The PDK used here is IHP SG13G2 with a modified .lib file: the timing, capacitance and power values were changed, while the .lef, .gds and wire RC files are unchanged. All results below are for the modified .lib, and differ from what the original PDK gives.

File: src/rtl/bcd_pkg.sv
// Shared definitions for the sequential binary-to-BCD converter:
// FSM encoding plus elaboration-time helpers for digit sizing and the saturation pattern.
package bcd_pkg;

   typedef enum logic [1:0] {
      ST_IDLE  = 2'd0,
      ST_SHIFT = 2'd1,
      ST_DONE  = 2'd2
   } state_t;

   // ceil(bin_w * log10(2)) in fixed point; exact for every width up to 32
   function automatic int digits_needed(input int bin_w);
      return (bin_w * 30103 + 99999) / 100000;
   endfunction

   // Up to ten BCD nines; callers keep the low 4*DIGITS bits
   function automatic logic [39:0] all_nines(input int digits);
      logic [39:0] r;
      r = '0;
      for (int i = 0; i < 10; i++) begin
         if (i < digits) r[4*i +: 4] = 4'd9;
      end
      return r;
   endfunction

endpackage

File: src/rtl/bin2bcd_seq_if.sv
// Request/result bundle between a display controller and the BCD converter.
interface bin2bcd_seq_if #(
   parameter int BIN_W  = 13,
   parameter int DIGITS = 4
);
   logic                  start;
   logic [BIN_W-1:0]      bin_in;
   logic                  busy;
   logic                  done;
   logic [4*DIGITS-1:0]   bcd_out;
   logic                  neg;
   logic                  overflow;
   logic [DIGITS-1:0]     blank_mask;

   modport master (
      output start, bin_in,
      input  busy, done, bcd_out, neg, overflow, blank_mask
   );

   modport slave (
      input  start, bin_in,
      output busy, done, bcd_out, neg, overflow, blank_mask
   );
endinterface

File: src/rtl/bcd_dabble_step.sv
// One double-dabble iteration: add 3 to every digit above 4, then shift left
// taking msb_in at the bottom; carry_out is the bit pushed out of the top digit.
module bcd_dabble_step #(
   parameter int DIGITS = 4
) (
   input  logic [4*DIGITS-1:0] digits_in,
   input  logic                msb_in,
   output logic [4*DIGITS-1:0] digits_out,
   output logic                carry_out
);

   logic [4*DIGITS-1:0] adj;

   always_comb begin
      adj = '0;
      for (int i = 0; i < DIGITS; i++) begin
         if (digits_in[4*i +: 4] > 4'd4)
            adj[4*i +: 4] = digits_in[4*i +: 4] + 4'd3;
         else
            adj[4*i +: 4] = digits_in[4*i +: 4];
      end
      {carry_out, digits_out} = {adj, msb_in};
   end

endmodule

File: src/rtl/bin2bcd_seq.sv
// Sequential shift-and-add-3 converter with start/done handshake, optional signed input,
// saturation to all nines on overflow and leading-zero blanking for the display driver.
module bin2bcd_seq
   import bcd_pkg::*;
#(
   parameter int BIN_W       = 13,
   parameter int DIGITS      = 4,
   parameter int SIGNED_MODE = 0
) (
   input logic              clk,
   input logic              reset,
   bin2bcd_seq_if.slave     bus
);

   localparam int                  CNT_W     = $clog2(BIN_W + 1);
   localparam bit                  CAN_OVF   = (DIGITS < digits_needed(BIN_W));
   localparam logic [39:0]         NINES_ALL = all_nines(DIGITS);
   localparam logic [4*DIGITS-1:0] NINES     = NINES_ALL[4*DIGITS-1:0];
   localparam logic [DIGITS-1:0]   BLANK_RST = {DIGITS{1'b1}} << 1;

   state_t              state;
   logic [BIN_W-1:0]    mag;
   logic                sign;
   logic [4*DIGITS-1:0] scratch;
   logic                ovf_sticky;
   logic [CNT_W-1:0]    cnt;

   logic                accept;
   logic [BIN_W-1:0]    mag_in;
   logic [4*DIGITS-1:0] step_dig;
   logic                step_carry;
   logic [4*DIGITS-1:0] result;
   logic [DIGITS-1:0]   result_blank;
   logic                zero_run;

   // busy is low exactly when the FSM is outside SHIFT, so accept follows it
   assign accept = bus.start && (state != ST_SHIFT);

   // Two's-complement negate; the most negative value maps to 2^(BIN_W-1) unsigned
   always_comb begin
      if ((SIGNED_MODE != 0) && bus.bin_in[BIN_W-1])
         mag_in = ~bus.bin_in + BIN_W'(1);
      else
         mag_in = bus.bin_in;
   end

   bcd_dabble_step #(.DIGITS(DIGITS)) u_step (
      .digits_in  (scratch),
      .msb_in     (mag[BIN_W-1]),
      .digits_out (step_dig),
      .carry_out  (step_carry)
   );

   assign result = ovf_sticky ? NINES : scratch;

   always_comb begin
      zero_run     = 1'b1;
      result_blank = '0;
      for (int i = DIGITS - 1; i >= 0; i--) begin
         zero_run        = zero_run & (result[4*i +: 4] == 4'd0);
         result_blank[i] = zero_run;
      end
      result_blank[0] = 1'b0;
   end

   always_ff @(posedge clk or posedge reset) begin
      if (reset) begin
         state          <= ST_IDLE;
         mag            <= '0;
         sign           <= 1'b0;
         scratch        <= '0;
         ovf_sticky     <= 1'b0;
         cnt            <= '0;
         bus.busy       <= 1'b0;
         bus.done       <= 1'b0;
         bus.bcd_out    <= '0;
         bus.neg        <= 1'b0;
         bus.overflow   <= 1'b0;
         bus.blank_mask <= BLANK_RST;
      end else begin
         bus.done <= 1'b0;
         case (state)
            ST_SHIFT: begin
               scratch <= step_dig;
               mag     <= {mag[BIN_W-2:0], 1'b0};
               if (CAN_OVF && step_carry) ovf_sticky <= 1'b1;
               cnt <= cnt - CNT_W'(1);
               if (cnt == CNT_W'(1)) begin
                  state    <= ST_DONE;
                  bus.busy <= 1'b0;
               end
            end
            ST_DONE: begin
               bus.done       <= 1'b1;
               bus.bcd_out    <= result;
               bus.neg        <= sign;
               bus.overflow   <= ovf_sticky;
               bus.blank_mask <= result_blank;
               state          <= ST_IDLE;
            end
            default: ;
         endcase
         // A start in the DONE cycle overrides the return to IDLE for back-to-back use
         if (accept) begin
            state      <= ST_SHIFT;
            mag        <= mag_in;
            sign       <= (SIGNED_MODE != 0) && bus.bin_in[BIN_W-1];
            scratch    <= '0;
            ovf_sticky <= 1'b0;
            cnt        <= CNT_W'(BIN_W);
            bus.busy   <= 1'b1;
         end
      end
   end

endmodule

File: src/flat_wrapper.sv
// flat-port wrapper written by rule: the top's interface ports become plain ports
module bin2bcd_seq_flat import bcd_pkg::*;
#(
   parameter int BIN_W       = 13,
   parameter int DIGITS      = 4,
   parameter int SIGNED_MODE = 0
)
  (clk, reset, bus_start, bus_bin_in, bus_busy, bus_done, bus_bcd_out, bus_neg, bus_overflow, bus_blank_mask);
  bin2bcd_seq_if #(.BIN_W(BIN_W), .DIGITS(DIGITS)) bus_i ();
  input logic clk;
  input logic reset;
  input wire logic [$bits(bus_i.start)-1:0] bus_start;
  input wire logic [$bits(bus_i.bin_in)-1:0] bus_bin_in;
  output wire logic [$bits(bus_i.busy)-1:0] bus_busy;
  output wire logic [$bits(bus_i.done)-1:0] bus_done;
  output wire logic [$bits(bus_i.bcd_out)-1:0] bus_bcd_out;
  output wire logic [$bits(bus_i.neg)-1:0] bus_neg;
  output wire logic [$bits(bus_i.overflow)-1:0] bus_overflow;
  output wire logic [$bits(bus_i.blank_mask)-1:0] bus_blank_mask;
  assign bus_i.start = bus_start;
  assign bus_i.bin_in = bus_bin_in;
  assign bus_busy = bus_i.busy;
  assign bus_done = bus_i.done;
  assign bus_bcd_out = bus_i.bcd_out;
  assign bus_neg = bus_i.neg;
  assign bus_overflow = bus_i.overflow;
  assign bus_blank_mask = bus_i.blank_mask;
  bin2bcd_seq #(.BIN_W(BIN_W), .DIGITS(DIGITS), .SIGNED_MODE(SIGNED_MODE)) u_core (.clk(clk), .reset(reset), .bus(bus_i));
endmodule
File: config.mk
export PLATFORM = ihp-sg13g2
export DESIGN_NAME = bin2bcd_seq_flat
export DESIGN_NICKNAME = d
export VERILOG_FILES = /design/src/rtl/bcd_pkg.sv /design/src/rtl/bin2bcd_seq_if.sv /design/src/rtl/bcd_dabble_step.sv /design/src/rtl/bin2bcd_seq.sv /design/src/flat_wrapper.sv
export SDC_FILE = /design/constraint.sdc
export NUM_CORES = 1
export LEC_CHECK = 0
export BUFFER_PORTS_ARGS = -buffer_cell sg13g2_buf_2
export CAP_MARGIN = 20
export CORE_MARGIN = 30
export CORE_UTILIZATION = 55
export CTS_CLUSTER_DIAMETER = 80
export CTS_CLUSTER_SIZE = 6
export DETAILED_ROUTE_END_ITERATION = 6
export GPL_ROUTABILITY_DRIVEN = 0
export HOLD_SLACK_MARGIN = 0.1
export LIB_FILES = /design/modified/sg13g2_stdcell_typ_1p20V_25C.lib
export PLACE_DENSITY = 0.9
export SLEW_MARGIN = 10
export SYNTH_ARGS = -nofsm -noshare
export SYNTH_HDL_FRONTEND = slang
export SYNTH_HIERARCHICAL = 1
export SYNTH_SLANG_ARGS = --single-unit
File: constraint.sdc
create_clock -name clk -period 6.9 [get_ports clk]
set_input_delay 0.69 -clock clk [delete_from_list [all_inputs] [get_ports clk]]
set_output_delay 0.69 -clock clk [all_outputs]
set_load 0.005 [all_outputs]
File: ihp-sg13g2_excerpts/config.mk
# Excerpt of ihp-sg13g2/config.mk
# A value set with ?= is a default, which the design's own settings replace.
export DONT_USE_CELLS += \
sg13g2_lgcp_1 \
sg13g2_sighold \
sg13g2_slgcp_1 \
sg13g2_dfrbp_2
export IO_PLACER_V ?= Metal2
export IO_PLACER_H ?= Metal3
export CORE_MARGIN ?= 17.5
export PLACE_DENSITY ?= 0.65
export MIN_ROUTING_LAYER    ?= Metal2
export MAX_ROUTING_LAYER    ?= Metal5
File: ihp-sg13g2_excerpts/tech.lef
# Excerpt of ihp-sg13g2/lef/sg13g2_tech.lef
LAYER Metal1
  TYPE ROUTING ;
  DIRECTION HORIZONTAL ;
  PITCH 0.42 ;
  WIDTH 0.16 ;
END Metal1
LAYER Metal2
  TYPE ROUTING ;
  DIRECTION VERTICAL ;
  PITCH 0.48 ;
  WIDTH 0.20 ;
END Metal2
LAYER Metal3
  TYPE ROUTING ;
  DIRECTION HORIZONTAL ;
  PITCH 0.42 ;
  WIDTH 0.20 ;
END Metal3
LAYER Metal4
  TYPE ROUTING ;
  DIRECTION VERTICAL ;
  PITCH 0.48 ;
  WIDTH 0.20 ;
END Metal4
LAYER Metal5
  TYPE ROUTING ;
  DIRECTION HORIZONTAL ;
  PITCH 0.42 ;
  WIDTH 0.20 ;
END Metal5
# Excerpt of ihp-sg13g2/lef/sg13g2_stdcell.lef
SITE CoreSite
  CLASS CORE ;
  SIZE 0.48 BY 3.78 ;
END CoreSite
File: ihp-sg13g2_excerpts/setRC.tcl
# Excerpt of ihp-sg13g2/setRC.tcl
# Resistance in kohm and capacitance in pF, per um of wire. Final timing uses extracted values instead.
set_layer_rc -layer Metal2 -resistance 2.53519E-03 -capacitance 1.69121E-04
set_layer_rc -layer Metal3 -resistance 1.54329E-03 -capacitance 1.82832E-04
set_layer_rc -layer Metal4 -resistance 6.31424E-04 -capacitance 1.66454E-04
set_layer_rc -layer Metal5 -resistance 6.84051E-04 -capacitance 8.57431E-05
set_wire_rc -signal -resistance 2.07259E-03 -capacitance 1.73072E-04
set_wire_rc -clock -resistance 2.48603E-03 -capacitance 1.44812E-04
File: ihp-sg13g2_excerpts/modified/cells.lib
/* Modified .lib (not the original IHP SG13G2 values) */
/* Excerpt of the modified library that the flow read. Cells: for some kinds of gate, the type with
   the most total area after synthesis of run 1. It also covers part of the worst setup path after
   layout of run 1. Delay tables are given for some arcs of that path, cut to the rows and columns
   near its slews and loads. Of an arc's conditions, only those that set its delay on the path are
   kept. Further tables are examples, with their first few index points only. Other cells,
   attributes and tables are omitted. */
/* /design/modified/sg13g2_stdcell_typ_1p20V_25C.lib (modified) */
library (sg13g2_stdcell_typ_1p20V_25C) {
  delay_model : table_lookup;
  capacitive_load_unit (1,pf);
  leakage_power_unit : "1pW";
  time_unit : "1ns";
  voltage_unit : "1V";
  input_threshold_pct_fall : 50;
  input_threshold_pct_rise : 50;
  nom_voltage : 1.2;
  output_threshold_pct_fall : 50;
  output_threshold_pct_rise : 50;
  slew_lower_threshold_pct_fall : 20;
  slew_lower_threshold_pct_rise : 20;
  slew_upper_threshold_pct_fall : 80;
  slew_upper_threshold_pct_rise : 80;
  power_lut_template (POWER_7x7ds1) {
    variable_1 : input_transition_time;
    variable_2 : total_output_net_capacitance;
  }
  lu_table_template (TIMING_DELAY_7x7ds1) {
    variable_1 : input_net_transition;
    variable_2 : total_output_net_capacitance;
  }
  power_lut_template (passive_POWER_7x1ds1) {
    variable_1 : input_transition_time;
  }
  cell (sg13g2_a21oi_1) {
    area : 9.072;
    cell_leakage_power : 139.662;
    pin (Y) {
      direction : "output";
      function : "!((A1*A2)+B1)";
      timing () {
        related_pin : "A1";
        timing_sense : negative_unate;
        timing_type : combinational;
        cell_rise (TIMING_DELAY_7x7ds1) {
          index_1 ("0.0186, 0.0966");
          index_2 ("0.001, 0.0234, 0.039");
          values ( \
            "0.0576995, 0.219805, 0.330545", \
            "0.0893568, 0.259729, 0.370991" \
          );
        }
      }
    }
    pin (A1) {
      direction : "input";
      capacitance : 0.00259197;
    }
    pin (A2) {
      direction : "input";
      capacitance : 0.00262256;
    }
    pin (B1) {
      direction : "input";
      capacitance : 0.00247533;
    }
  }
  cell (sg13g2_and2_1) {
    area : 9.072;
    cell_leakage_power : 158.251;
    pin (X) {
      direction : "output";
      function : "(A*B)";
      timing () {
        related_pin : "A";
        timing_sense : positive_unate;
        timing_type : combinational;
        cell_rise (TIMING_DELAY_7x7ds1) {
          index_1 ("0.0186, 0.0966, 0.174");
          index_2 ("0.001, 0.0234");
          values ( \
            "0.0954684, 0.194518", \
            "0.141822, 0.242273", \
            "0.17224, 0.273881" \
          );
        }
      }
    }
    pin (A) {
      direction : "input";
      capacitance : 0.00264426;
    }
    pin (B) {
      direction : "input";
      capacitance : 0.00263756;
    }
  }
  cell (sg13g2_buf_1) {
    area : 7.2576;
    pin (X) {
      direction : "output";
      function : "A";
      timing () {
        related_pin : "A";
        timing_sense : positive_unate;
        timing_type : combinational;
        cell_rise (TIMING_DELAY_7x7ds1) {
          index_1 ("0.0966, 0.174, 0.3294");
          index_2 ("0.001, 0.0234, 0.039");
          values ( \
            "0.113675, 0.204442, 0.264239", \
            "0.14219, 0.233967, 0.29365", \
            "0.182084, 0.277704, 0.337275" \
          );
        }
      }
    }
    pin (A) {
      direction : "input";
      capacitance : 0.002535;
    }
  }
  cell (sg13g2_buf_8) {
    area : 23.5872;
    cell_leakage_power : 1066.74;
    pin (X) {
      direction : "output";
      function : "A";
    }
    pin (A) {
      direction : "input";
      capacitance : 0.00959367;
    }
  }
  cell (sg13g2_dfrbpq_1) {
    area : 48.9888;
    cell_leakage_power : 857.667;
    pin (Q) {
      direction : "output";
      function : "IQ";
      timing () {
        related_pin : "CLK";
        timing_sense : non_unate;
        timing_type : rising_edge;
        cell_rise (TIMING_DELAY_7x7ds1) {
          index_1 ("0.0186, 0.0966, 0.174");
          index_2 ("0.001, 0.0234, 0.039");
          values ( \
            "0.204769, 0.290238, 0.346982", \
            "0.253987, 0.34021, 0.397106", \
            "0.287613, 0.373677, 0.430559" \
          );
        }
      }
    }
    pin (CLK) {
      direction : "input";
      capacitance : 0.00290816;
      internal_power () {
        rise_power (passive_POWER_7x1ds1) {
          index_1 ("0.0186, 0.0966");
          values ( \
            "0.0146922, 0.0141785" \
          );
        }
      }
    }
    pin (D) {
      direction : "input";
      capacitance : 0.0014906;
    }
    pin (RESET_B) {
      direction : "input";
      capacitance : 0.00534099;
    }
    ff (IQ,IQN) {
      clear : "RESET_B'";
      clocked_on : "CLK";
      next_state : "D";
    }
  }
  cell (sg13g2_inv_1) {
    area : 5.4432;
    cell_leakage_power : 74.3438;
    pin (Y) {
      direction : "output";
      function : "!(A)";
      timing () {
        related_pin : "A";
        timing_sense : negative_unate;
        timing_type : combinational;
        cell_rise (TIMING_DELAY_7x7ds1) {
          index_1 ("0.0186, 0.0966");
          index_2 ("0.001, 0.0234");
          values ( \
            "0.0339318, 0.14008", \
            "0.0657251, 0.210175" \
          );
        }
      }
    }
    pin (A) {
      direction : "input";
      capacitance : 0.00286745;
    }
  }
  cell (sg13g2_mux2_1) {
    area : 18.144;
    cell_leakage_power : 238.949;
    pin (X) {
      direction : "output";
      function : "(!S*A0)+(S*A1)";
      timing () {
        related_pin : "A0";
        timing_sense : positive_unate;
        timing_type : combinational;
        cell_rise (TIMING_DELAY_7x7ds1) {
          index_1 ("0.0186, 0.0966, 0.174");
          index_2 ("0.001, 0.0234, 0.039");
          values ( \
            "0.0917597, 0.173782, 0.225339", \
            "0.133007, 0.215416, 0.267085", \
            "0.161076, 0.244522, 0.296357" \
          );
        }
      }
    }
    pin (A0) {
      direction : "input";
      capacitance : 0.00291958;
    }
    pin (A1) {
      direction : "input";
      capacitance : 0.00302884;
    }
    pin (S) {
      direction : "input";
      capacitance : 0.00530283;
    }
  }
  cell (sg13g2_nand2_1) {
    area : 7.2576;
    cell_leakage_power : 72.3086;
    pin (Y) {
      direction : "output";
      function : "!(A*B)";
      timing () {
        related_pin : "B";
        timing_sense : negative_unate;
        timing_type : combinational;
        cell_fall (TIMING_DELAY_7x7ds1) {
          index_1 ("0.174, 0.3294, 0.6408");
          index_2 ("0.001, 0.0234, 0.039");
          values ( \
            "0.145723, 0.386827, 0.520084", \
            "0.181896, 0.487744, 0.637677", \
            "0.229948, 0.644771, 0.829461" \
          );
        }
      }
      internal_power () {
        related_pin : "B";
        rise_power (POWER_7x7ds1) {
          index_1 ("0.0186, 0.0966, 0.174");
          index_2 ("0.001, 0.0234");
          values ( \
            "0.00299231, 0.00321864", \
            "0.0027583, 0.00300982", \
            "0.00293676, 0.00291522" \
          );
        }
      }
    }
    pin (A) {
      direction : "input";
      capacitance : 0.00227988;
    }
    pin (B) {
      direction : "input";
      capacitance : 0.00235271;
    }
  }
  cell (sg13g2_nor2b_1) {
    area : 9.072;
    cell_leakage_power : 214.926;
    pin (Y) {
      direction : "output";
      function : "!(A+!B_N)";
    }
    pin (A) {
      direction : "input";
      capacitance : 0.00242649;
    }
    pin (B_N) {
      direction : "input";
      capacitance : 0.00188072;
    }
  }
  cell (sg13g2_nor2b_2) {
    area : 12.7008;
    pin (Y) {
      direction : "output";
      function : "!(A+!B_N)";
      timing () {
        related_pin : "B_N";
        timing_sense : positive_unate;
        timing_type : combinational;
        cell_rise (TIMING_DELAY_7x7ds1) {
          index_1 ("0.0966, 0.174, 0.3294");
          index_2 ("0.001, 0.0468");
          values ( \
            "0.155057, 0.335329", \
            "0.188634, 0.369961", \
            "0.237932, 0.421385" \
          );
        }
      }
    }
    pin (A) {
      direction : "input";
      capacitance : 0.00470747;
    }
    pin (B_N) {
      direction : "input";
      capacitance : 0.00222479;
    }
  }
  cell (sg13g2_o21ai_1) {
    area : 9.072;
    cell_leakage_power : 203.89;
    pin (Y) {
      direction : "output";
      function : "!((A1+A2)*B1)";
      timing () {
        related_pin : "B1";
        timing_sense : negative_unate;
        timing_type : combinational;
        when : "(!A1 * A2)";
        cell_rise (TIMING_DELAY_7x7ds1) {
          index_1 ("0.0966, 0.174, 0.3294");
          index_2 ("0.001, 0.0234");
          values ( \
            "0.0774876, 0.228247", \
            "0.0968941, 0.284348", \
            "0.124399, 0.374443" \
          );
        }
      }
      internal_power () {
        related_pin : "B1";
        rise_power (POWER_7x7ds1) {
          index_1 ("0.0186, 0.0966, 0.174");
          index_2 ("0.001, 0.0234");
          values ( \
            "0.00179519, 0.00233957", \
            "0.00163261, 0.00208938", \
            "0.00178979, 0.00193604" \
          );
        }
      }
    }
    pin (A1) {
      direction : "input";
      capacitance : 0.00337155;
    }
    pin (A2) {
      direction : "input";
      capacitance : 0.0033406;
    }
    pin (B1) {
      direction : "input";
      capacitance : 0.00320963;
    }
  }
  cell (sg13g2_tielo) {
    area : 7.2576;
    cell_leakage_power : 76.3594;
    pin (L_LO) {
      direction : "output";
      function : "0";
    }
  }
  cell (sg13g2_xnor2_1) {
    area : 14.5152;
    cell_leakage_power : 296.046;
    pin (Y) {
      direction : "output";
      function : "!(A^B)";
      timing () {
        related_pin : "A";
        timing_sense : non_unate;
        timing_type : combinational;
        cell_rise (TIMING_DELAY_7x7ds1) {
          index_1 ("0.0186, 0.0966, 0.174");
          index_2 ("0.001, 0.0234, 0.039");
          values ( \
            "0.0652753, 0.223698, 0.331616", \
            "0.0983254, 0.2623, 0.370655", \
            "0.118857, 0.29564, 0.404932" \
          );
        }
      }
    }
    pin (A) {
      direction : "input";
      capacitance : 0.00601532;
    }
    pin (B) {
      direction : "input";
      capacitance : 0.00544449;
    }
  }
}
Results with the modified .lib:
**After elaboration in Yosys (flattened, before gate mapping)**

Index checks and enable logic that the tools add are counted.

- Register bits: 56
- Input bits: 16
- Output and inout port bits: 24
- Logic and storage cells: 50

- Add/subtract/negate cells: 5
- $lt $le $gt $ge: 4
- Equality and inequality tests: 5
- Muxes and demuxes: 17
- Bitwise logic cells: 2
- Reductions and logical operators: 9

Operators with widths:

| kind | number |
|---|---|
| two-way mux 16 bit | 2 |
| two-way mux 13 bit | 2 |
| two-way mux 4 bit | 5 |
| > comparator 4 x 3 -> 1 bit (second input constant) | 4 |
| adder 4 x 2 -> 4 bit (second input constant) | 3 |
| zero test 4 bit | 3 |
| == test 4 x 1 -> 1 bit (second input constant) | 1 |
| two-way mux 1 bit | 4 |
| two-way mux 2 bit | 2 |
| case mux 2 bit (2 select lines) | 1 |
| AND reduction 2 bit | 2 |
| nonzero test 2 bit | 2 |
| subtractor 4 x 1 -> 4 bit (second input constant) | 1 |
| adder 3 x 2 -> 3 bit (second input constant) | 1 |
| two-way mux 3 bit | 1 |
| != test 3 x 1 -> 1 bit (second input constant) | 1 |
| nonzero test 3 bit | 1 |
| AND 1 bit | 2 |
| == test 2 x 1 -> 1 bit (second input constant) | 1 |
| == test 2 bit (second input constant) | 1 |
| != test 2 x 1 -> 1 bit (second input constant) | 1 |
| logical AND 1 bit | 1 |

**Logic depth before layout (Yosys ltp)**

Gate-level depths: netlist of run 1.

- Word-level depth: 4
- Gate-level depth with buffers: 5

**Modules after synthesis**

The synthesis of run 1 kept the hierarchy.

Modules (own cells, without submodules):

| module | instances | cells each | area each (µm²) | sequential area each (µm²) |
|---|---|---|---|---|
| bin2bcd_seq | 1 | 232 | 4,521.5 | 2,743.4 |
| bcd_dabble_step | 1 | 51 | 500.8 | 0.0 |

**Worst setup path after synthesis of run 1**

No wires, ideal clock.

- Path type: input to register
- From: input port bus_start
- To: register u_core.mag[10]
- Setup time: 182 ps
- Arrival time: 1,202 ps
- Data required time: 6,718 ps
- Slack: 5,515 ps
- Stages on the path: 5
- Path buffers: 2
- Path through: buf_2 > buf_2 > nor2b_1 > a21oi_1 > o21ai_1

- Word-level cells in the longest chain between the ends: 2
- Elaborated cells on any way between the ends: 3
- Classes of those cells: mux (1); reduce/logical (2)

RTL lines:

| what | RTL line | source |
|---|---|---|
| from (decl) | flat_wrapper.sv:12 | `input wire logic [$bits(bus_i.start)-1:0] bus_start;` |
| logical AND 1 bit (*) | bin2bcd_seq.sv:37 | `assign accept = bus.start && (state != ST_SHIFT);` |
| two-way mux 13 bit / nonzero test 2 bit (equally long branches) | - |  |
| to (signal assigned) | bin2bcd_seq.sv:85 | `mag <= {mag[BIN_W-2:0], 1'b0};` |
| to (signal assigned) | bin2bcd_seq.sv:106 | `mag <= mag_in;` |
| to (decl) | bin2bcd_seq.sv:22 | `logic [BIN_W-1:0] mag;` |

Every way passes the cells marked *; elsewhere a longest branch is shown, timed or not.
A chain may end at the register's enable or synchronous reset.

**Final worst setup path of run 1**

- From: register u_core.state[0]
- To: register u_core.scratch[11]

- Word-level cells in the longest chain between the ends: 3
- Elaborated cells on any way between the ends: 5
- Classes of those cells: eq/ne (2); mux (1); reduce/logical (2)

RTL lines:

| what | RTL line | source |
|---|---|---|
| from (decl) | bin2bcd_seq.sv:21 | `state_t state;` |
| from (signal assigned) | bin2bcd_seq.sv:68 | `state <= ST_IDLE;` |
| from (signal assigned) | bin2bcd_seq.sv:89 | `state <= ST_DONE;` |
| from (signal assigned) | bin2bcd_seq.sv:99 | `state <= ST_IDLE;` |
| != test 2 x 1 -> 1 bit | bin2bcd_seq.sv:37 |  |
| logical AND 1 bit | bin2bcd_seq.sv:37 |  |
| two-way mux 16 bit / nonzero test 2 bit (equally long branches) | - |  |
| to (signal assigned) | bin2bcd_seq.sv:84 | `scratch <= step_dig;` |
| to (decl) | bin2bcd_seq.sv:24 | `logic [4*DIGITS-1:0] scratch;` |

Several ways; a longest one is shown, not always the timed one.

**Use of the excerpt's cells after synthesis of run 1**

Instances and area:

| cell | number | area of all instances (µm²) |
|---|---|---|
| dfrbpq_1 | 56 | 2,743.4 |
| o21ai_1 | 46 | 417.3 |
| nand2_1 | 44 | 319.3 |
| mux2_1 | 16 | 290.3 |
| a21oi_1 | 20 | 181.4 |
| buf_8 | 6 | 141.5 |
| nor2b_1 | 14 | 127.0 |
| xnor2_1 | 4 | 58.1 |
| buf_1 | 6 | 43.5 |
| inv_1 | 6 | 32.7 |
| and2_1 | 2 | 18.1 |
| nor2b_2 | 1 | 12.7 |
| tielo | 1 | 7.3 |
| types not in the excerpt (12) | 61 | 629.6 |
| total | 283 | 5,022.3 |

**Cell delays on the worst setup path of the routed design of run 1**

Loads are pin plus wire capacitance. Wire resistance can move a delay away from a plain table lookup.

- Path type: register to register
- Clock arrival at the launching flip-flop: 0.3455 ns

Arcs:

| cell | timing arc | edges | wire delay to the input (ns) | slew at the input (ns) | fanout | load capacitance (pF) | arc delay (ns) |
|---|---|---|---|---|---|---|---|
| dfrbpq_1 | CLK->Q | rise->rise | 0.0000 | 0.0747 | 6 | 0.0224 | 0.3221 |
| nor2b_2 | B_N->Y | rise->rise | 0.0002 | 0.1282 | 7 | 0.0293 | 0.2802 |
| buf_1 | A->X | rise->rise | 0.0002 | 0.1876 | 8 | 0.0313 | 0.2677 |
| buf_1 | A->X | rise->rise | 0.0005 | 0.1834 | 5 | 0.0173 | 0.2116 |
| buf_1 | A->X | rise->rise | 0.0001 | 0.1104 | 8 | 0.0300 | 0.2348 |
| buf_1 | A->X | rise->rise | 0.0004 | 0.1757 | 8 | 0.0304 | 0.2611 |
| nand2_1 | B->Y | rise->fall | 0.0004 | 0.1785 | 1 | 0.0048 | 0.1884 |
| o21ai_1 | B1->Y | fall->rise | 0.0001 | 0.1117 | 1 | 0.0028 | 0.0939 |

- Arrival time: 2.2071 ns
- Data required time: 7.0536 ns
- Slack: 4.8465 ns

Results with the modified .lib:
==> out/qor.yml, run 1 <==
finalHoldViolations: 0
drive_above_1_share_pct: 17.3
dieArea_um2: 24100
status: "completed"
path_clk_slew_ps: 70
critPathMaxFanout: 8
antenna_found_initial: 0
drt-total-wl_mm: 7.67
crit_required_ps: 7050
cts_tree: "built"
taps: 0
fmax_mhz: 487
finalSetupTns_ps: 0
grt_max_degree: 9
route.metal3.wl_mm: 3.61
hold_path_class: "reg2reg"
diodes: 0
cap_violations: 0
grt_pass1_vias: 2014
start_util_pct: 55.7
reg2reg_depth: 7
fin_crit_ps: 2050
clockBufferDepth: 2
htree_levels: 3
cp_slowest_cell: "dfrbpq_1"
end_kind: "flop"
ctsHoldBuffers: 0
post-route-util_pct: 60.3
cts-root-buf: "buf_4"
post-dp-hpwl_mm: 5.99
synth_cells: 281
min_delay_path_depth: 1
cp_common_cell: "buf_1"
drc: 0
reg2reg_to: "u_core/scratch[11]"
grt_use_total_pct: 4.46
drtAntennaViolNets: 0
max_slew_margin_pct: 87.7
drv_fanout: 0
fillers: 452
yosysWarnings: 5
port_buffers: 36
vias_per_cell: 5.90
wire_per_inst_um: 22.8
clock_latency_ps: 350
rows: 25
fp.coreArea_um2: 8980
chipWidth_um: 155
hold_slack_ps: 421
area_growth_pct: 8.38
dp.cells: 327
cpPeakStageDelay_ps: 320
fin_cells: 336
cp_cell_sequence: "nor2b_2 -> buf_1 -> buf_1 -> buf_1 -> buf_1 -> nand2_1 -> o21ai_1"
p_leak_uw: 0.347
highest_layer: "Metal4"
r2r_slack_ps: 4850
min_period_over_period_pct: 29.8
die_y_um: 155
metal2Wirelength_mm: 3.93
rsz0062_at_grt: "no"
grt-ovfl-total: 0
clock_sinks: 56
p_per_area_nw_per_um2: 251
final-setup-viol-count: 0
start_kind: "flop"
wl_metal4_um: 126
final_nets: 354
holdCritStartpoint: "u_core/bus.bcd_out[13]"
vias: 1983
boundaryPins: 40
ir_worst_vdd_v: 0.00232
cts_resized: 0
grt_first_pass_wirelength_mm: 12.2
finalMaxSlewViolations: 0
tightestPinTransition_ps: 308
synth.avg_cell_area_um2: 17.8
cts_buffers: 9
fin_skew_ps: 9.56
criticalPathCategory: "reg2reg"
rr_startpoint: "u_core/state[0]"
drtIter0Drc: 112
worstPathArrival_ps: 2210
syn_area_um2: 5000
drtPass1Iterations: 4
cts_setup_buffers: 0
hold_end: "u_core/bus.bcd_out[13]"
## through the flow
stage                     area (um2)  power, uW  worst slack, ps
after global placement          5290       1230             4940
after global routing            5420       1420             4650
final                           5420       1360             4850
after detailed placement        5290       1250             4900
after floorplan                 5010       1180             4170
after CTS                       5420       1370             4860
## layer usage
layer,vias up,track usage (%)
Metal1,1089,-
Metal2,860,10.6
Metal3,34,7.58
Metal4,0,0
Metal5,-,0
## worst max path at each step
| stage | startpoint | to | slack, ps | cells after the start |
|---|---|---|---|---|
| 2_1_floorplan | reset | u_core/bus.bcd_out[0] | 4170 | 1 |
| 3_3_place_gp | u_core/state[0] | u_core/scratch[9] | 4940 | 7 |
| 3_5_place_dp | u_core/state[0] | u_core/scratch[9] | 4900 | 7 |
| 4_1_cts | u_core/state[0] | u_core/scratch[11] | 4860 | 7 |
| 5_1_grt | u_core/state[0] | u_core/scratch[9] | 4650 | 7 |
| 6_report | u_core/state[0] | u_core/scratch[11] | 4850 | 7 |
## registers in the layout, indices dropped and copies added, names as in the netlist
signal and flops:
u_core/bus.bcd_out 16, u_core/scratch 16, u_core/mag 13, u_core/cnt 4, u_core/bus.blank_mask 3, u_core/state 2, u_core/bus.busy 1, u_core/bus.done 1
## worst max-delay path: cells and delay by family (launching register included)
| kind | cells | cell delay, ps |
|---|---|---|
| compound gates | 1 | 90 |
| buf+inv | 4 | 970 |
| flops | 1 | 320 |
| simple gates | 2 | 470 |
## cell type report
| type | count | area, um2 | area share (%) |
|---|---|---|---|
| tie cells | 3 | 21.8 | 0.402 |
| flip-flops and latches | 56 | 2740 | 50.6 |
| inverters | 6 | 32.7 | 0.603 |
| clock buffers | 9 | 131 | 2.41 |
| repair buffers | 63 | 523 | 9.65 |
| multi-input cells | 199 | 1970 | 36.3 |
## layout by cell type (no fill, tap or decap)
cell type  count
nor2b_1       14
and3_1         1
nor4_1         3
buf_1         27
mux2_2         2
nand2b_2       1
inv_1          6
nor2_2         8
buf_4          9
buf_2         36
tielo          3
a21oi_1       20
nor4_2         1
nor3_1         7
a21o_1         3
nand2_1       44
nor2b_2        1
nand2b_1      23
mux2_1        16
and2_1         2
o21ai_1       45
dfrbpq_1      56
nand3b_1       2
nor2_1         3
xnor2_1        3
## power breakdown
| part | internal [uW] | switching (uW) |
|---|---|---|
| Combinational | 217 | 137 |
| Sequential | 812 | 68.9 |
| Clock | 56.5 | 67.9 |
| Total | 1090 | 274 |
Power figures use the tool's default switching activity.
==> inputs of run 2 (changes only) <==
clock period = 2.1 ns   (was 6.9 ns; I/O delays follow)
Results with the modified .lib:
==> run 2 against run 1 <==
  * Sequential cell count unchanged
  * Largest cell class unchanged
  * Clock power rose to 3.2 times the previous value
  * Core utilization up 0.81 points
  * Global-route usage up 0.066 points
  * Critical path type unchanged
  * Critical endpoint is now u_core/mag[11]
  * Clock skew up 2.6 ps
==> out/qor.yml, run 2 (synthesis results as in run 1) <==
cts_tree: "built"
htree_levels: 3  # unchanged
chipWidth_um: 155  # unchanged
status: "completed"
finalMaxSlewViolations: 0  # unchanged
critPathMaxFanout: 8  # unchanged
start_kind: "flop"
clockBufferDepth: 2  # unchanged
dieArea_um2: 24100  # unchanged
ir_worst_vdd_v: 0.00781  # +240%
wire_per_inst_um: 23.1  # +1.3%
vias_per_cell: 5.89  # -0.16%
fin_skew_ps: 12.1  # +2.56 ps
path_clk_slew_ps: 80  # about the same
cap_violations: 0  # unchanged
reg_top3: "u_core/bus.bcd_out x16, u_core/scratch x16, u_core/mag x13"
cts_setup_buffers: 0  # unchanged
final_cell_mix: "56 x dfrbpq_1, 45 x o21ai_1, 44 x nand2_1"
finalSetupTns_ps: 0  # unchanged
post-route-util_pct: 61.1  # +0.81 points
die_y_um: 155  # unchanged
dp.cells: 334  # +2.1%
crit_required_ps: 2270  # -4780 ps
clock_latency_ps: 360  # about the same
p_leak_uw: 0.340  # -2.0%
taps: 0  # unchanged
drt-total-wl_mm: 7.95  # +3.7%
final_nets: 362  # +2.3%
grt_first_pass_wirelength_mm: 12.4  # +1.0%
end_kind: "flop"
drc: 0  # unchanged
fp.coreArea_um2: 8980  # unchanged
p_per_area_nw_per_um2: 817  # +230%
tightestPinTransition_ps: 416  # +108 ps
criticalPathCategory: "reg2reg"
worstPathArrival_ps: 1770  # -440 ps
port_buffers: 36  # unchanged
drtIter0Drc: 116  # +3.6%
grt_pass1_vias: 1971  # -2.1%
grt_use_total_pct: 4.52  # +0.066 points
fmax_mhz: 626  # +28%
clock_sinks: 56  # unchanged
cts_buffers: 9  # unchanged
diodes: 0  # unchanged
fin_total_pwr_uw: 4490  # +230%
min_period_over_period_pct: 76.1  # +46 points
rows: 25  # unchanged
final_common_cell: "dfrbpq_1"
antenna_found_initial: 0  # unchanged
cts-root-buf: "buf_4"
drive_above_1_share_pct: 17.7  # +0.47 points
fin_crit_ps: 1600  # -455 ps
rsz0062_at_grt: "no"
grt_max_degree: 9  # unchanged
post-place-ws_ps: 542  # -4360 ps
start_util_pct: 55.7  # unchanged
fin_cells: 344  # +2.4%
boundaryPins: 40  # unchanged
final-setup-viol-count: 0  # unchanged
vias: 2027  # +2.2%
area_growth_pct: 9.84
fin_ws_ps: 501  # -4350 ps
finalHoldViolations: 0  # unchanged
hold_path_class: "in2reg"
drtPass1Iterations: 4  # unchanged
drv_fanout: 0  # unchanged
grt-ovfl-total: 0  # unchanged
post-dp-hpwl_mm: 6.18  # +3.1%
drtAntennaViolNets: 0  # unchanged
max_slew_margin_pct: 83.4  # -4.3 points
[run 2: layout make-up]
class | count | area, um2
Multi-Input combinational cell | 199 | 1970
Sequential cell | 56 | 2740
Fill cell | 460 | 3490
Inverter | 6 | 34.5
Tie cell | 3 | 21.8
Timing Repair Buffer | 71 | 593
Clock buffer | 9 | 131
[run 2: what timing repair did]
action / in CTS / in global routing
hold buffers: 0 / 1
hold endpoints to repair: 0 / 1
gates resized for setup: 0 / 0
[run 2: worst max-delay path: stages (launching register included)]
cell and delay [ps]:
dfrbpq_1 330, nor2b_2 280, buf_2 230, buf_1 240, nand2_1 210, o21ai_1 120
[run 2: per-stage QoR]
step | cell area [um2] | hold slack, ps
final | 5490 | 137
after global routing | 5490 | 138
after CTS | 5470 | 100
after detailed placement | 5340 | 399
after global placement | 5340 | 387
after floorplan | 5020 | 368
[run 2: worst paths after layout]
check / startpoint / endpoint / slack [ps] / depth (start not counted)
setup reg to reg: u_core/state[0] / u_core/mag[11] / 500 / 5
hold reg to reg: u_core/bus.blank_mask[3] / u_core/bus.blank_mask[3] / 420 / 2
max in group asynchronous: reset / u_core/bus.bcd_out[14] / 1240 / 4
hold / removal: bus_bin_in[10] / u_core/mag[10] / 140 / 3
setup / recovery: u_core/state[0] / u_core/mag[11] / 500 / 5
min in group asynchronous: reset / u_core/state[0] / 220 / 2
[run 2: power by group]
group | total, uW | switching (uW) | internal, uW
Combinational | 1190 | 463 | 723
Sequential | 2900 | 229 | 2670
Clock | 404 | 219 | 186
[run 2: routing by layer]
metal	global-route usage, %	vias up	wire, um
Metal1	-	1110	-
Metal2	11.2	879	4240
Metal5	0	-	0
Metal3	7.31	38	3570
Metal4	0	0	144
==> inputs of run 3 (changes only) <==
CORE_UTILIZATION = 52   (was 55)
PLACE_DENSITY = 0.89   (was 0.9)
clock period = 1.35 ns   (was 2.1 ns; I/O delays follow)
Results with the modified .lib:
==> run 3 against run 2 <==
  * Register-to-register slack worse by 440 ps
  * Combinational power is 79% higher
  * Fmax rose by 24%
  * Count of clock-buffer cells in the layout unchanged
  * Sequential share of layout area decreased by 3.4 points
  * Total power is 62% higher
  * First-iteration DRC count down 2.6%
  * Non-clock buffer count up 16
  * Critical path depth rose by 1
  * Clock power increased by 56%
  * Critical path type unchanged
  * Largest cell class unchanged
==> out/qor.yml, run 3 (synthesis results as in run 1) <==
finalSetupTns_ps: 0  # unchanged
fin_crit_ps: 1290  # -307 ps
fmax_mhz: 774  # +24%
fillers: 439  # -4.6%
p_clk_share_pct: 8.6  # -0.4 points
critPathMaxFanout: 7  # -1
clockBufferDepth: 2  # unchanged
boundaryPins: 40  # unchanged
rsz0062_at_grt: "yes"
fin_total_pwr_uw: 7290  # +62%
p_seq_share_pct: 62.1  # -2.5 points
rr_startpoint: "u_core/state[0]"
drtPass1Iterations: 4  # unchanged
drc: 0  # unchanged
grt_max_degree: 9  # unchanged
post-dp-hpwl_mm: 6.34  # +2.6%
grt_use_total_pct: 4.76  # +0.23 points
intPower_uw: 5790  # +62%
critPathBufInv: 3  # +1
drv_fanout: 0  # unchanged
p_per_area_nw_per_um2: 1230  # +51%
rows: 25  # unchanged
start_util_pct: 54.3  # -1.4 points
cpPeakStageDelay_ps: 280  # -50 ps
final-setup-viol-count: 0  # unchanged
antenna_found_initial: 0  # unchanged
htree_levels: 3  # unchanged
pwr-share-comb_pct: 29.3  # +2.9 points
crit_end: "u_core/scratch[10]"
diodes: 0  # unchanged
cap_violations: 0  # unchanged
min_period_over_period_pct: 95.7  # +20 points
finalMaxSlewViolations: 0  # unchanged
dpl_cell_area_um2: 5470  # +2.4%
min_delay_path_depth: 3  # unchanged
port_buffers: 36  # unchanged
drtAntennaViolNets: 0  # unchanged
worstPathArrival_ps: 1460  # -310 ps
cts_buffers: 9  # unchanged
ir_worst_vdd_v: 0.0130  # +66%
p_leak_uw: 0.343  # +1.0%
r2r_slack_ps: 60  # -440 ps
start_kind: "flop"
dieArea_um2: 25000  # +3.5%
path_depth: 6  # +1
final_common_cell: "dfrbpq_1"
drt-total-wl_mm: 8.57  # +7.8%
crit_family: "buffers and inverters"
final_nets: 378  # +4.4%
fp.coreArea_um2: 9210  # +2.5%
taps: 0  # unchanged
cp_slowest_cell: "dfrbpq_2"
end_kind: "flop"
vias_per_cell: 5.86  # -0.53%
clock_sinks: 56  # unchanged
cts_tree: "built"
grt-ovfl-total: 0  # unchanged
postLayoutCellArea_um2: 5900  # +7.5%
max_slew_margin_pct: 88.3  # +4.9 points
clock_latency_ps: 350  # about the same
cts-root-buf: "buf_4"
path_clk_slew_ps: 70  # about the same
chipWidth_um: 158  # +1.7%
tightestPinTransition_ps: 292  # -124 ps
reg_top3: "u_core/bus.bcd_out x16, u_core/scratch x16, u_core/mag x13"
wire_per_inst_um: 23.8  # +3.0%
cp_cell_sequence: "nor2b_2 -> buf_2 -> buf_8 -> buf_2 -> nand2_1 -> o21ai_1"
finalHoldViolations: 0  # unchanged
final_cell_mix: "53 x dfrbpq_1, 49 x buf_2, 45 x o21ai_1"
switchingPower_uw: 1490  # +64%
cp_common_cell: "buf_2"
die_y_um: 158  # +1.7%
swShare_pct: 20.5  # +0.21 points
status: "completed"
criticalPathCategory: "reg2reg"
grt_first_pass_wirelength_mm: 13.1  # +5.7%
drtIter0Drc: 113  # -2.6%
vias: 2110  # +4.1%
area_growth_pct: 18.1
grt_pass1_vias: 2077  # +5.4%
crit_required_ps: 1510  # -760 ps
reg2reg_to: "u_core/scratch[10]"
crit_start: "u_core/state[0]"
hold_path_class: "in2reg"
fin_skew_ps: 9.26  # -2.86 ps
reg2reg_depth: 6  # +1
drive_above_1_share_pct: 26.4  # +8.7 points
==> run 3: cell count changes in the layout (fill, tap and decap cells not counted) <==
cell,before,now
buf_1,32,16
buf_2,38,49
buf_4,9,12
buf_8,0,7
dfrbpq_1,56,53
dfrbpq_2,0,3
dlygate4sd3_1,1,12
nand2_1,44,35
nand2_2,0,9
nor2b_1,14,13
nor2b_2,1,2
==> run 3: worst min path at each step <==
stage	startpoint	to
after floorplan	bus_bin_in[0]	u_core/mag[0]
after global placement	u_core/bus.blank_mask[1]	u_core/bus.blank_mask[1]
after detailed placement	u_core/bus.bcd_out[13]	u_core/bus.bcd_out[13]
after CTS	bus_bin_in[1]	u_core/mag[1]
after global routing	bus_bin_in[1]	u_core/mag[1]
final	bus_bin_in[1]	u_core/mag[1]
==> run 3: repair_timing <==
| action | CTS | global route |
|---|---|---|
| hold endpoints to repair | 12 | 0 |
| hold buffers | 12 | 0 |
| setup buffers | 0 | 3 |
| resized for setup | 2 | 20 |
| setup endpoints to repair | 5 | 37 |
| pin swaps | 0 | 1 |
==> run 3: cell type report <==
cell class	instances	area (um2)	share of cell area, %
timing repair buffer	87	965	16.3
tie	3	21.8	0.369
inverter	6	34.5	0.584
clock buffer	9	131	2.21
multi-input combinational	199	2000	33.9
sequential	56	2750	46.6
==> run 3: tightest hold or removal path, cell delays in order <==
cell     delay [ps]
buf_2            80
a21oi_1         100
o21ai_1         100
==> run 3: per-stage QoR <==
| step | cells | hold slack [ps] | utilization (%) | worst slack, ps |
|---|---|---|---|---|
| 4_1_cts | 357 | 113 | 63.0 | -21.1 |
| 5_1_grt | 360 | 126 | 64.1 | -24.5 |
| 3_3_place_gp | 336 | 388 | 59.4 | 84.3 |
| 2_1_floorplan | 283 | 293 | - | 39.8 |
| 6_report | 360 | 127 | 64.1 | 58.0 |
| 3_5_place_dp | 336 | 400 | 59.4 | 21.3 |
==> run 3: metal layers <==
metal / GRT usage, % / routed length, um / vias up / share of wire, %
Metal5: 0 / 0 / - / 0
Metal4: 0.389 / 175 / 0 / 2.0
Metal1: - / - / 1140 / -
Metal3: 7.60 / 3670 / 33 / 43
Metal2: 11.5 / 4730 / 937 / 55
==> run 3: power by group through the flow <==
stage	Clock [uW]	Combinational, uW	Sequential [uW]
after global placement	0	1870	4550
final	629	2130	4520
after CTS	648	1980	4520
after detailed placement	0	1930	4580
after floorplan	0	1570	4470
after global routing	694	2330	4580
